==> src/rtl/i2c_tx_engine_pkg.sv <==
// Shared constants for the I2C transmit bit engine: FSM state encoding and
// default frame/hold parameters.
package i2c_tx_pkg;

  localparam int DEF_DATA_W   = 8;
  localparam int DEF_HOLD_CYC = 2;

  localparam logic [2:0] IDLE    = 3'd0;
  localparam logic [2:0] CLKLO   = 3'd1;
  localparam logic [2:0] CLKHI   = 3'd2;
  localparam logic [2:0] ACKLO   = 3'd3;
  localparam logic [2:0] ACKHI   = 3'd4;
  localparam logic [2:0] STRETCH = 3'd5;

endpackage

==> src/rtl/i2c_tx_engine_if.sv <==
// Controller/pad-side bundle of the I2C transmit engine.
// Optional macro I2C_TX_CLK_STRETCH_EN adds the scl_out line.
interface i2c_tx_engine_if import i2c_tx_pkg::*; #(
  parameter int DATA_W = DEF_DATA_W
);
  logic              enable;
  logic              stop_det;
  logic              scl_in;
  logic              sda_in;
  logic [DATA_W-1:0] tx_data;
  logic              tx_valid;
  logic              tx_ready;
  logic              sda_out;
  logic              arb_lost;
  logic              ack_valid;
  logic              ack_nack;
  logic              busy;
`ifdef I2C_TX_CLK_STRETCH_EN
  logic              scl_out;
`endif

  // Handshake: tx_ready is a registered one-cycle strobe raised only while
  // tx_valid is high; the frame on tx_data is captured on the same clock edge
  // that raises tx_ready, so the producer may change tx_data once it sees it.
`ifdef I2C_TX_CLK_STRETCH_EN
  modport slave (
    input  enable, stop_det, scl_in, sda_in, tx_data, tx_valid,
    output tx_ready, sda_out, arb_lost, ack_valid, ack_nack, busy, scl_out
  );
  modport master (
    output enable, stop_det, scl_in, sda_in, tx_data, tx_valid,
    input  tx_ready, sda_out, arb_lost, ack_valid, ack_nack, busy, scl_out
  );
`else
  modport slave (
    input  enable, stop_det, scl_in, sda_in, tx_data, tx_valid,
    output tx_ready, sda_out, arb_lost, ack_valid, ack_nack, busy
  );
  modport master (
    output enable, stop_det, scl_in, sda_in, tx_data, tx_valid,
    input  tx_ready, sda_out, arb_lost, ack_valid, ack_nack, busy
  );
`endif

endinterface

==> src/rtl/i2c_tx_engine_hold_timer.sv <==
// Loadable down-counter; expired_o is high while the count sits at zero.
module i2c_hold_timer #(
  parameter int W = 8
) (
  input  logic         clk,
  input  logic         rst,
  input  logic         load_i,
  input  logic [W-1:0] load_val_i,
  output logic         expired_o
);

  logic [W-1:0] cnt_q, cnt_d;

  always_comb begin
    cnt_d = cnt_q;
    if (load_i) begin
      cnt_d = load_val_i;
    end else if (cnt_q != '0) begin
      cnt_d = cnt_q - 1'b1;
    end
  end

  always_ff @(posedge clk or posedge rst) begin
    if (rst) begin
      cnt_q <= '0;
    end else begin
      cnt_q <= cnt_d;
    end
  end

  assign expired_o = (cnt_q == '0);

endmodule

==> src/rtl/i2c_tx_engine.sv <==
// I2C transmit bit engine: serialises frames MSB first with a post-fall SDA
// hold, flags arbitration loss and samples ACK. Macro I2C_TX_CLK_STRETCH_EN
// enables SCL stretching while waiting for the next frame.
module i2c_tx_engine import i2c_tx_pkg::*; #(
  parameter int DATA_W   = DEF_DATA_W,
  parameter int HOLD_CYC = DEF_HOLD_CYC,
  parameter int CNT_W    = 4
) (
  input  logic            clk,
  input  logic            rst,
  i2c_tx_engine_if.slave  tx_if,
  output logic [2:0]      state_o
);

  logic [2:0]        state_q, state_d;
  logic [DATA_W-1:0] shift_q, shift_d;
  logic [CNT_W-1:0]  bit_cnt_q, bit_cnt_d;
  logic              sda_q, sda_d;
  logic              tx_ready_q, tx_ready_d;
  logic              arb_lost_q, arb_lost_d;
  logic              ack_valid_q, ack_valid_d;
  logic              ack_nack_q, ack_nack_d;
  logic              scl_q;
  logic              rise, fall, hold_expired;
`ifdef I2C_TX_CLK_STRETCH_EN
  logic              scl_out_q, scl_out_d;
`endif

  assign rise = tx_if.scl_in & ~scl_q;
  assign fall = ~tx_if.scl_in & scl_q;

  i2c_hold_timer #(.W(8)) u_hold (
    .clk        (clk),
    .rst        (rst),
    .load_i     (fall),
    .load_val_i (8'(HOLD_CYC)),
    .expired_o  (hold_expired)
  );

  always_comb begin
    state_d     = state_q;
    shift_d     = shift_q;
    bit_cnt_d   = bit_cnt_q;
    sda_d       = sda_q;
    tx_ready_d  = 1'b0;
    arb_lost_d  = 1'b0;
    ack_valid_d = 1'b0;
    ack_nack_d  = ack_nack_q;
`ifdef I2C_TX_CLK_STRETCH_EN
    scl_out_d   = scl_out_q;
`endif
    // Abort paths override every other transition, including a same-cycle rise.
    if (tx_if.stop_det || !tx_if.enable) begin
      state_d = IDLE;
      sda_d   = 1'b1;
`ifdef I2C_TX_CLK_STRETCH_EN
      scl_out_d = 1'b1;
`endif
    end else begin
      case (state_q)
        IDLE: begin
          sda_d = 1'b1;
`ifdef I2C_TX_CLK_STRETCH_EN
          scl_out_d = 1'b1;
`endif
          if (tx_if.tx_valid && !tx_if.scl_in) begin
            tx_ready_d = 1'b1;
            shift_d    = tx_if.tx_data;
            bit_cnt_d  = '0;
            state_d    = CLKLO;
          end
        end
        CLKLO: begin
          if (rise) begin
            if (sda_q && !tx_if.sda_in) begin
              arb_lost_d = 1'b1;
              sda_d      = 1'b1;
              state_d    = IDLE;
            end else begin
              state_d = CLKHI;
            end
          end else if (hold_expired) begin
            sda_d = shift_q[DATA_W-1];
          end
`ifdef I2C_TX_CLK_STRETCH_EN
          // Let SCL go only once the first bit is already on the line.
          if (!scl_out_q && hold_expired && (sda_q == shift_q[DATA_W-1])) begin
            scl_out_d = 1'b1;
          end
`endif
        end
        CLKHI: begin
          if (fall) begin
            shift_d   = shift_q << 1;
            bit_cnt_d = bit_cnt_q + 1'b1;
            state_d   = (bit_cnt_q == CNT_W'(DATA_W - 1)) ? ACKLO : CLKLO;
          end
        end
        ACKLO: begin
          if (rise) begin
            ack_valid_d = 1'b1;
            ack_nack_d  = tx_if.sda_in;
            state_d     = ACKHI;
          end else if (hold_expired) begin
            sda_d = 1'b1;
          end
        end
        ACKHI: begin
          if (fall) begin
            if (tx_if.tx_valid && !ack_nack_q) begin
              tx_ready_d = 1'b1;
              shift_d    = tx_if.tx_data;
              bit_cnt_d  = '0;
              state_d    = CLKLO;
`ifdef I2C_TX_CLK_STRETCH_EN
            end else if (!ack_nack_q) begin
              state_d   = STRETCH;
              scl_out_d = 1'b0;
              sda_d     = 1'b1;
`endif
            end else begin
              state_d = IDLE;
            end
          end
        end
`ifdef I2C_TX_CLK_STRETCH_EN
        STRETCH: begin
          sda_d     = 1'b1;
          scl_out_d = 1'b0;
          if (tx_if.tx_valid) begin
            tx_ready_d = 1'b1;
            shift_d    = tx_if.tx_data;
            bit_cnt_d  = '0;
            state_d    = CLKLO;
            if (hold_expired) begin
              sda_d = tx_if.tx_data[DATA_W-1];
            end
          end
        end
`endif
        default: begin
          state_d = IDLE;
          sda_d   = 1'b1;
        end
      endcase
    end
  end

  always_ff @(posedge clk or posedge rst) begin
    if (rst) begin
      state_q     <= IDLE;
      shift_q     <= '0;
      bit_cnt_q   <= '0;
      sda_q       <= 1'b1;
      tx_ready_q  <= 1'b0;
      arb_lost_q  <= 1'b0;
      ack_valid_q <= 1'b0;
      ack_nack_q  <= 1'b0;
      scl_q       <= 1'b1;
`ifdef I2C_TX_CLK_STRETCH_EN
      scl_out_q   <= 1'b1;
`endif
    end else begin
      state_q     <= state_d;
      shift_q     <= shift_d;
      bit_cnt_q   <= bit_cnt_d;
      sda_q       <= sda_d;
      tx_ready_q  <= tx_ready_d;
      arb_lost_q  <= arb_lost_d;
      ack_valid_q <= ack_valid_d;
      ack_nack_q  <= ack_nack_d;
      scl_q       <= tx_if.scl_in;
`ifdef I2C_TX_CLK_STRETCH_EN
      scl_out_q   <= scl_out_d;
`endif
    end
  end

  assign tx_if.tx_ready  = tx_ready_q;
  assign tx_if.sda_out   = sda_q;
  assign tx_if.arb_lost  = arb_lost_q;
  assign tx_if.ack_valid = ack_valid_q;
  assign tx_if.ack_nack  = ack_nack_q;
  assign tx_if.busy      = (state_q != IDLE);
`ifdef I2C_TX_CLK_STRETCH_EN
  assign tx_if.scl_out   = scl_out_q;
`endif
  assign state_o         = state_q;

endmodule

==> src/flat_wrapper.sv <==
// flat-port wrapper written by rule: the top's interface ports become plain ports
module i2c_tx_engine_flat import i2c_tx_pkg::*;
#(
  parameter int DATA_W   = DEF_DATA_W,
  parameter int HOLD_CYC = DEF_HOLD_CYC,
  parameter int CNT_W    = 4
)
  (clk, rst, state_o, tx_if_enable, tx_if_stop_det, tx_if_scl_in, tx_if_sda_in, tx_if_tx_data, tx_if_tx_valid, tx_if_tx_ready, tx_if_sda_out, tx_if_arb_lost, tx_if_ack_valid, tx_if_ack_nack, tx_if_busy);
  i2c_tx_engine_if #(.DATA_W(DATA_W)) tx_if_i ();
  input  logic clk;
  input  logic rst;
  output logic [2:0] state_o;
  input wire logic [$bits(tx_if_i.enable)-1:0] tx_if_enable;
  input wire logic [$bits(tx_if_i.stop_det)-1:0] tx_if_stop_det;
  input wire logic [$bits(tx_if_i.scl_in)-1:0] tx_if_scl_in;
  input wire logic [$bits(tx_if_i.sda_in)-1:0] tx_if_sda_in;
  input wire logic [$bits(tx_if_i.tx_data)-1:0] tx_if_tx_data;
  input wire logic [$bits(tx_if_i.tx_valid)-1:0] tx_if_tx_valid;
  output wire logic [$bits(tx_if_i.tx_ready)-1:0] tx_if_tx_ready;
  output wire logic [$bits(tx_if_i.sda_out)-1:0] tx_if_sda_out;
  output wire logic [$bits(tx_if_i.arb_lost)-1:0] tx_if_arb_lost;
  output wire logic [$bits(tx_if_i.ack_valid)-1:0] tx_if_ack_valid;
  output wire logic [$bits(tx_if_i.ack_nack)-1:0] tx_if_ack_nack;
  output wire logic [$bits(tx_if_i.busy)-1:0] tx_if_busy;
  assign tx_if_i.enable = tx_if_enable;
  assign tx_if_i.stop_det = tx_if_stop_det;
  assign tx_if_i.scl_in = tx_if_scl_in;
  assign tx_if_i.sda_in = tx_if_sda_in;
  assign tx_if_i.tx_data = tx_if_tx_data;
  assign tx_if_i.tx_valid = tx_if_tx_valid;
  assign tx_if_tx_ready = tx_if_i.tx_ready;
  assign tx_if_sda_out = tx_if_i.sda_out;
  assign tx_if_arb_lost = tx_if_i.arb_lost;
  assign tx_if_ack_valid = tx_if_i.ack_valid;
  assign tx_if_ack_nack = tx_if_i.ack_nack;
  assign tx_if_busy = tx_if_i.busy;
  i2c_tx_engine #(.DATA_W(DATA_W), .HOLD_CYC(HOLD_CYC), .CNT_W(CNT_W)) u_core (.clk(clk), .rst(rst), .tx_if(tx_if_i), .state_o(state_o));
endmodule
==> config.mk <==
export PLATFORM = ihp-sg13g2
export DESIGN_NAME = i2c_tx_engine_flat
export DESIGN_NICKNAME = d
export VERILOG_FILES = /design/src/rtl/i2c_tx_engine_pkg.sv /design/src/rtl/i2c_tx_engine_if.sv /design/src/rtl/i2c_tx_engine_hold_timer.sv /design/src/rtl/i2c_tx_engine.sv /design/src/flat_wrapper.sv
export SDC_FILE = /design/constraint.sdc
export NUM_CORES = 1
export LEC_CHECK = 0
export ABC_AREA = 1
export BUFFER_PORTS_ARGS = -buffer_cell sg13g2_buf_2
export CORE_MARGIN = 25
export CORE_UTILIZATION = 56
export DETAILED_ROUTE_END_ITERATION = 10
export HOLD_SLACK_MARGIN = 0.12
export PLACE_DENSITY = 0.89
export SLEW_MARGIN = 0
export SYNTH_ARGS = -nofsm -noshare
export SYNTH_HDL_FRONTEND = slang
export SYNTH_SLANG_ARGS = --single-unit
==> constraint.sdc <==
create_clock -name clk -period 1.2 [get_ports clk]
set_input_delay 0.06 -clock clk [delete_from_list [all_inputs] [get_ports clk]]
set_output_delay 0.06 -clock clk [all_outputs]
set_load 0.02 [all_outputs]
Word level (Yosys, flattened, before mapping)
Cells that the tools add are included.
- register bits after elaboration: 29
- input bits: 15
- output and inout bits: 9
- logic and storage cells: 96
- add/sub/neg operators: 2
- equality and inequality tests: 19
- mux-type cells: 41
- bitwise logic cells: 5
- reductions and logical operators: 19
- operators with widths (kind ; number):
    2-to-1 mux 8 bit ; 6
    one-hot mux 8 bit (3 select lines) ; 1
    2-to-1 mux 1 bit ; 18
    2-to-1 mux 3 bit ; 6
    != test 3 x 1 -> 1 bit, second input constant ; 6
    2-to-1 mux 4 bit ; 4
    one-hot mux 3 bit (5 select lines) ; 1
    one-hot mux 4 bit (3 select lines) ; 1
    != test 2 x 1 -> 1 bit, second input constant ; 5
    AND reduction 5 bit ; 2
    zero test 8 bit ; 1
    nonzero test 8 bit ; 1
    subtractor 8 x 1 -> 8 bit, second input constant ; 1
    equality test 3 x 2 -> 1 bit, second input constant ; 2
    AND reduction 6 bit ; 1
    nonzero test 3 bit ; 2
    adder 4 x 1 -> 4 bit, second input constant ; 1
    equality test 4 x 3 -> 1 bit, second input constant ; 1
    zero test 1 bit ; 4
    2-to-1 mux 2 bit ; 2
    != test 4 x 1 -> 1 bit, second input constant ; 1
    != test 4 bit, second input constant ; 1
    equality test 3 x 1 -> 1 bit, second input constant ; 1
    equality test 3 bit, second input constant ; 1
    other kinds (11) ; 16

Logic depth before layout (Yosys ltp)
Gate-level depths: netlist of run 1.
- word-level depth: 6
- mapped depth: 9

Hierarchy
From an unflattened synthesis of run 1, not the netlist that was laid out.
- cells, all modules: 220
- area total of the unflattened synthesis: 3022.8 sq um
- modules (own cells, without submodules) (module ; times used ; cells an instance ; area an instance (sq um)):
    i2c_tx_engine ; 1 ; 157 ; 2193.6
    i2c_hold_timer ; 1 ; 63 ; 829.2

Worst setup path before layout of run 1
No wires, ideal clock.
- path type: flip-flop to flip-flop
- start point: register u_core.state_q[0] (netlist: u_core.state_o[0])
- end point: register u_core.bit_cnt_q[1]
- setup time: 128 ps
- data arrival time: 938 ps
- data required time: 1072 ps
- slack: 134 ps
- cell stages (with the launch flop): 9
- buffers on the path: 1
- period minus slack after synthesis: 1066 ps
- path through: dfrbpq_1 -> nor2_2 -> nand2_1 -> a21oi_1 -> nor3_2 -> nand2_2 -> buf_8 -> nand2_1 -> o21ai_1
- longest elaborated chain between the ends: 3
- elaborated cells on any way between the ends: 10
- those cells by class: eq/ne: 6; mux: 1; reduce/logical: 3
- RTL lines (what ; RTL line ; text):
    from (decl) ; i2c_tx_engine.sv:15 ; logic [2:0] state_q, state_d;
    from (signal assigned) ; i2c_tx_engine.sv:164 ; state_q <= state_d;
    equality test 3 bit (tied with other cells) ; i2c_tx_engine.sv:60 ; case (state_q)
    != test 2 x 1 -> 1 bit (no line) or nonzero test 3 bit (tied branches) ; - ;
    AND reduction 6 bit (no line) ; - ;
    to (signal assigned) ; i2c_tx_engine.sv:166 ; bit_cnt_q <= bit_cnt_d;
    to (decl) ; i2c_tx_engine.sv:17 ; logic [CNT_W-1:0] bit_cnt_q, bit_cnt_d;
Several ways; a longest one is shown, not always the timed one.
A chain may end at the register's enable or synchronous reset.

Worst setup path after layout of run 1
- start point: register u_core.state_q[0] (netlist: u_core.state_o[0])
- end point: register u_core.state_q[2] (netlist: u_core.state_o[2])
- longest elaborated chain between the ends: 3
- elaborated cells on any way between the ends: 13
- those cells by class: eq/ne: 9; mux: 2; reduce/logical: 2
- RTL lines (what ; RTL line):
    equality test 3 bit (tied with other cells) ; i2c_tx_engine.sv:60
    != test 3 x 1 -> 1 bit (no line) or one-hot mux 3 bit (5 select lines) (tied branches) ; -
    AND reduction 5 bit (no line) or 2-to-1 mux 3 bit (tied branches) ; -
Several ways; a longest one is shown, not always the timed one.

==> results.md, run 1 <==
* Outcome: finished, final reports clean
* Max-fanout violation count at 0
* DR DRC count at 0
* Largest net degree at the start of global routing at 9
* CP Buf/Inv Count at 2
* Detailed-route vias per instance at 6.078
* Max_cap viols at 0
* Worst slew pin tran at 268.2 ps
* TNS Setup at 0 ps
* Max_slew headroom at 89.30%
* Fin nets at 244
* Fmax at 0.8808 GHz
* Synthesis-stage register bit count at 29
* GP Congestion at 0.4786
* Die width at 119.2 µm
* CTS tree: done
* I/O Buffers at 23
* Power Dens Cells at 719.7 nW/µm²
* Seq/Total Area, Yosys at 53.01%
* Layout fillers at 195
* Cell breakdown of the critical path: inv_2 > nand3_1 > buf_1 > a21oi_2 > nor2_1 > nand2_1 > nand2_1 > o21ai_1
* Clk_skew at 9.340 ps
* Area growth, synth to finish at 21.67%
* Most frequent cells in the layout: nand2_1 (36), buf_2 (36), dfrbpq_1 (27), o21ai_1 (25), inv_1 (17)
* I/O pins at 24
* Root Driver: buf_2
* Multi-input logic area at 1090 µm²
* Cell Area, Synth at 2680 µm²
* Reg area at 1424 µm²
* CTS clock-pin slew for the worst setup and hold paths at 50 ps
* # diodes at 0
* Compound-Gate Fraction of Synth Area at 13.07%
* CTS H-tree depth at 3
* Critical Path Source Type: flop
* Tap cells at 0
* Final Core Density at 73.92%
* Critical path fanouts, max at 5
* Netlist cell types at 23
* GRT Residual Overflow at 0
* Final Hold Viols at 0
* Period utilization at 94.62%
* Post-Syn Area per Cell at 15.58 µm²
* Post-Layout Cell Count at 230
* Post-Place Cells at 203
* Post-Route WL at 5.356 mm
* Slew Limit Fails at 0
* CTS sink count at 29
* HPWL after detailed placement at 3.900 mm
* Net count after synthesis at 187
* Skew-Pair Late Insertion Delay at 230 ps
* Leak Pwr at 92.91 nW
* XOR/XNOR share of the synthesized area at 0%
* Number of global-route vias before repair at 1392
* Proportion of synthesized area in mux cells at 0%
* Post-route cell area at 3260 µm²
* Routed wire per std cell at 23.29 µm
* DRT antenna net count at 0
* CP max stage delay at 220 ps
* Delay-heaviest family, CP: simple AND/OR/NAND/NOR gates
* Placed inst area at 2914 µm²
* Die Area at 14200 µm²
* First-pass GRT wire length at 8.481 mm
* GRT Util Overall at 5.482%
* CP most frequent cell: nand2_1
* 1st-iter DRT viols at 131
* Final min period at 1135 ps
* Largest family of logic cells by synthesized area: simple AND/OR/NAND/NOR gates
* TritonRoute pass-1 iters at 4
* Slowest stage cell, crit path: dfrbpq_2
* Num CTS Buffers at 9
* Via count at 1398
* Final setup viols at 0
* Maximum VDD drop at 9.744 mV
* Critical path endpoint category: flop
* Core ar. at 4411 µm²
* Hold slack at 161.8 ps
* Yosys warns at 1
* Clk buf depth at 2
* Initial antenna violation count at 0
* Crit Path Category: reg2reg
* Worst hold path class: in2async
* Std cell rows at 17
* Layout cell share with drive strength beyond 1 at 23.48%
* Initial Utilization at 60.76%
* Simple-Gate Fraction of Synth Area at 27.62%
* Worst path arrival time at 1210 ps
* Post-Synthesis Cells at 172
* Die height at 119.2 µm
* CP required at 1280 ps
-- worst reg2reg max path: stages, from the launching register on --
cell	delay, ps
dfrbpq_2	220
inv_2	50
nand3_1	130
buf_1	110
a21oi_2	80
nor2_1	50
nand2_1	60
nand2_1	130
o21ai_1	170
-- per-stage QoR --
step	setup WS [ps]	power [mW]
after global placement	154.1	1.934
after global routing	-48.43	2.454
after detailed placement	46.29	1.962
after floorplan	134.2	1.860
final	64.61	2.347
after CTS	35.92	2.347
-- sequential cells by signal (all words and copies together), names as in the netlist --
name / cells
u_core.state_o: 3
u_core.tx_if.tx_ready: 1
u_core.u_hold.cnt_q: 8
u_core.shift_q: 8
u_core.tx_if.ack_nack: 1
u_core.tx_if.arb_lost: 1
u_core.bit_cnt_q: 4
u_core.tx_if.ack_valid: 1
u_core.scl_q: 1
u_core.tx_if.sda_out: 1
-- cell families (layout without fill, tap and decap cells) --
family          count (synthesis)  count (layout)
simple gates                   86              86
compound gates                 35              35
flops                          29              29
buf+inv                        22              80
-- final cells by class --
class | count | area share [%]
Clock buffer | 9 | 2.504
Multi-Input combinational cell | 121 | 33.44
Sequential cell | 29 | 43.68
Timing Repair Buffer | 49 | 16.30
Clock inverter | 3 | 0.5008
Inverter | 19 | 3.562
-- final timing paths --
path / start / end / slack, ps / depth (start not counted)
max: u_core.state_o[0] / u_core.state_o[2] / 60 / 8
min: rst / u_core.u_hold.cnt_q[0] / 160 / 2
max reg2reg: u_core.state_o[0] / u_core.state_o[2] / 60 / 8
min reg2reg: u_core.tx_if.sda_out / u_core.tx_if.sda_out / 300 / 2
max in group asynchronous: rst / u_core.bit_cnt_q[3] / 740 / 3
min in group clk: u_core.tx_if.sda_out / u_core.tx_if.sda_out / 300 / 2
-- report_power, final --
group	switching, mW	internal [mW]
clock network	0.210	0.154
logic	0.203	0.163
registers	0.0785	1.54
total	0.491	1.86
-- cell usage after synthesis, drive strengths merged --
| library cell | number | share of area, % |
|---|---|---|
| a21oi | 5 | 1.9 |
| a221oi | 5 | 2.7 |
| and2 | 1 | 0.34 |
| buf | 3 | 2.0 |
| dfrbpq | 29 | 53 |
| inv | 19 | 4.3 |
| nand2 | 39 | 11 |
| nand2b | 14 | 4.9 |
| nand3 | 11 | 3.7 |
| nand3b | 1 | 0.47 |
| nand4 | 2 | 0.81 |
| nor2 | 12 | 3.7 |
| nor2b | 1 | 0.47 |
| nor3 | 5 | 2.2 |
| o21ai | 25 | 8.5 |
-- layer usage --
metal	wire length (µm)	global-route usage [%]	vias to the layer above
Metal1	-	-	703
Metal2	3106	15.77	638
Metal5	0	0	-
Metal3	1953	6.885	57
Metal4	297	0.3968	0
-- repair_timing --
action / in CTS / in global routing
setup endpoints to repair: 0 / 13
endpoints found under the hold margin: 14 / 1
resized for setup: 0 / 7
hold buffers: 13 / 1
setup buffers: 0 / 1
Power figures use the tool's default switching activity.
==> inputs of run 2 (changes only) <==
- ABC_AREA: 1 -> default
- PLACE_DENSITY: 0.89 -> 0.88
==> results.md, run 2 <==
* Layout fillers at 208 (+6.7%)
* GRT Util Overall at 5.268% (-0.21 points)
* Die height at 119.9 µm (+0.57%)
* Max_cap viols at 0 (unchanged)
* Top cells by count, synth: dfrbpq_1 (29), mux2_1 (19), inv_1 (11)
* Fin nets at 225 (-7.8%)
* Netlist cell types at 28 (+22%)
* Final setup viols at 0 (unchanged)
* Crit Path Category: reg2reg
* Cell breakdown of the critical path: buf_2 > nor2b_1 > o21ai_1 > a21oi_1 > a221oi_1 > buf_2 > mux2_1
* Synthesis-stage register bit count at 29 (unchanged)
* CP most frequent cell: buf_2
* Seq/Total Area, Yosys at 51.99% (-1.0 points)
* Dominant cell type by area after synthesis: dfrbpq_1
* CP Buf/Inv Count at 2 (unchanged)
* Initial antenna violation count at 0 (unchanged)
* Post-Syn Area per Cell at 18.10 µm² (+16%)
* Layout cell share with drive strength beyond 1 at 22.27% (-1.2 points)
* Fmax at 0.8904 GHz (+1.1%)
* Num CTS Buffers at 9 (unchanged)
* DR DRC count at 0 (unchanged)
* GP Congestion at 0.4924 (+2.9%)
* HPWL after detailed placement at 3.722 mm (-4.5%)
* Outcome: finished, final reports clean
* Max_slew headroom at 90.62% (+1.3 points)
* Core ar. at 4703 µm² (+6.6%)
* Sw frac at 20.19% (-0.74 points)
* Die width at 119.9 µm (+0.57%)
* Via count at 1309 (-6.4%)
* Leading cell type in the layout, fill and taps excluded: buf_2
* Largest registers: u_core.shift_q: 8 flops, u_core.u_hold.cnt_q: 8 flops, u_core.bit_cnt_q: 4 flops
* I/O Buffers at 23 (unchanged)
* DRT antenna net count at 0 (unchanged)
* Clk_skew at 6.910 ps (-2.429 ps)
* CP required at 1320 ps (+40 ps)
* Combinational Power Share at 15.4% (-0.2 points)
* Main synth FF type: dfrbpq_1
* Yosys warns at 1 (unchanged)
* Post-Place Cells at 182 (-10%)
* CP max stage delay at 220 ps (about the same)
* Worst hold path class: in2async
* Detailed-route vias per instance at 6.204 (+2.1%)
* Critical path endpoint category: flop
* Critical Path Source Type: flop
* CTS sink count at 29 (unchanged)
* Post-Synthesis Cells at 151 (-12%)
* Hold slack at 129.6 ps (-32.23 ps)
* Placed inst area at 2992 µm² (+2.7%)
* Slew Limit Fails at 0 (unchanged)
* Seq pwr share at 68.5% (-0.4 points)
* Skew-Pair Late Insertion Delay at 230 ps (about the same)
* Clk buf depth at 2 (unchanged)
* Final min period at 1123 ps (-12.35 ps)
* Clock power frac at 16.2% (+0.7 points)
* CTS H-tree depth at 3 (unchanged)
* Max-fanout violation count at 0 (unchanged)
* CTS clock-pin slew for the worst setup and hold paths at 50 ps (about the same)
* Delay-heaviest family, CP: compound AO/OA/AOI/OAI gates
* Post-synth top area share at 51.99% (-1.0 points)
* Tap cells at 0 (unchanged)
* Leak Pwr at 108.3 nW (+17%)
* Std cell rows at 18 (+1)
* Critical path fanouts, max at 6 (+1)
* CTS tree: done
* Post-route cell area at 3360 µm² (+3.1%)
* First-pass GRT wire length at 8.136 mm (-4.1%)
* I/O pins at 24 (unchanged)
* Routed wire per std cell at 23.98 µm (+3.0%)
* Most common cell in the netlist: dfrbpq_1
* Worst slew pin tran at 235.2 ps (-33.01 ps)
* Post-Route WL at 5.060 mm (-5.5%)
* # diodes at 0 (unchanged)
* Initial Utilization at 58.10% (-2.7 points)
* Largest net degree at the start of global routing at 9 (unchanged)
* Root Driver: buf_2
* Net count after synthesis at 166 (-11%)
* Most frequent cells in the layout: buf_2 (37), dfrbpq_1 (27), mux2_1 (19), inv_1 (14)
* TritonRoute pass-1 iters at 6 (+2)
* Internal power at 1.861 mW (+0.29%)
* Post-Layout Cell Count at 211 (-8.3%)
* GRT Residual Overflow at 0 (unchanged)
* Die Area at 14360 µm² (+1.1%)
* Cell Area, Synth at 2732 µm² (+2.0%)
* Maximum VDD drop at 9.987 mV (+2.5%)
* 1st-iter DRT viols at 128 (-2.3%)
* Period utilization at 93.59% (-1.0 points)
* Worst path arrival time at 1250 ps (+40 ps)
* Power Dens Cells at 693.9 nW/µm² (-3.6%)
* Number of global-route vias before repair at 1313 (-5.7%)
* Slowest stage cell, crit path: dfrbpq_1
* Switching power at 0.4708 mW (-4.2%)
* Largest cells by area after synthesis: dfrbpq_1 (52%), mux2_1 (13%), o21ai_1 (3.0%)
* Area growth, synth to finish at 22.97%
* Final Hold Viols at 0 (unchanged)
## run 2: changes by cell type in the layout (fill, tap and decap cells not counted), moves of 6 or more
| cell | delta |
|---|---|
| o21ai_1 | -16 |
| a21o_1 | +6 |
| mux2_1 | +19 |
| nand3_1 | -6 |
| nand2_1 | -28 |
## run 2: worst register-to-register path, stage delays in order (launching register included)
cell	delay, ps
dfrbpq_1	220
buf_2	130
nor2b_1	60
o21ai_1	110
a21oi_1	90
a221oi_1	110
buf_2	130
mux2_1	160
## run 2: worst paths after layout
kind                                       from                      to  slack [ps]  depth (start not counted)
setup reg to reg              u_core.state_o[0]       u_core.state_o[1]          80                          7
min in group clk                 tx_if_stop_det   u_core.tx_if.tx_ready         150                          4
hold reg to reg            u_core.tx_if.sda_out   u_core.tx_if.arb_lost         310                          1
hold / removal                              rst  u_core.u_hold.cnt_q[5]         130                          2
max in group asynchronous                   rst       u_core.shift_q[3]         770                          3
setup / recovery              u_core.state_o[0]       u_core.state_o[1]          80                          7
## run 2: power groups by stage
stage               clock, mW  sequential (mW)  combinational [mW]
detailed placement          0             1.61               0.323
global placement            0             1.61               0.299
CTS                     0.386             1.60               0.349
global route            0.430             1.61               0.394
finish                  0.377             1.60               0.358
floorplan                   0             1.59               0.239
## run 2: metrics by stage
step	total power, mW	setup TNS (ps)	util, %	setup slack, ps
6_report	2.332	0	71.45	76.96
5_1_grt	2.435	-12.12	71.45	-7.280
4_1_cts	2.331	0	69.98	35.85
3_5_place_dp	1.937	-5.012	63.62	-5.012
3_3_place_gp	1.906	0	63.62	46.84
2_1_floorplan	1.832	0	-	84.57
## run 2: metal layers
| layer | wire length, µm | track usage [%] | part of all wire [%] | vias up |
|---|---|---|---|---|
| Metal5 | 0 | 0 | 0 | - |
| Metal4 | 294 | 0.2986 | 5.8 | 2 |
| Metal3 | 1937 | 7.494 | 38 | 62 |
| Metal2 | 2827 | 14.13 | 56 | 578 |
| Metal1 | - | - | - | 667 |
## run 2: timing repair
| item | 4_1_cts | 5_1_grt |
|---|---|---|
| resized for setup | 2 | 10 |
| setup buffers | 0 | 5 |
| endpoints found under the hold margin | 13 | 0 |
| pin swaps | 0 | 4 |
| endpoints found under the setup margin | 9 | 18 |
| hold buffers | 12 | 0 |
## run 2: cell families (layout without fill, tap and decap cells)
family	Yosys count	count (layout)	synth area share, %
compound gates	25	25	9.561
buf+inv	16	76	4.515
flops	29	29	51.99
mux	19	19	12.62
simple gates	62	62	21.32
## run 2: area by class of cell
class	instances	area, µm²	share of cell area, %
Sequential cell	29	1424	42.39
Multi-Input combinational cell	106	1203	35.80
Timing Repair Buffer	53	575.2	17.12
Clock buffer	9	81.65	2.430
Inverter	11	59.88	1.782
Clock inverter	3	16.33	0.4860
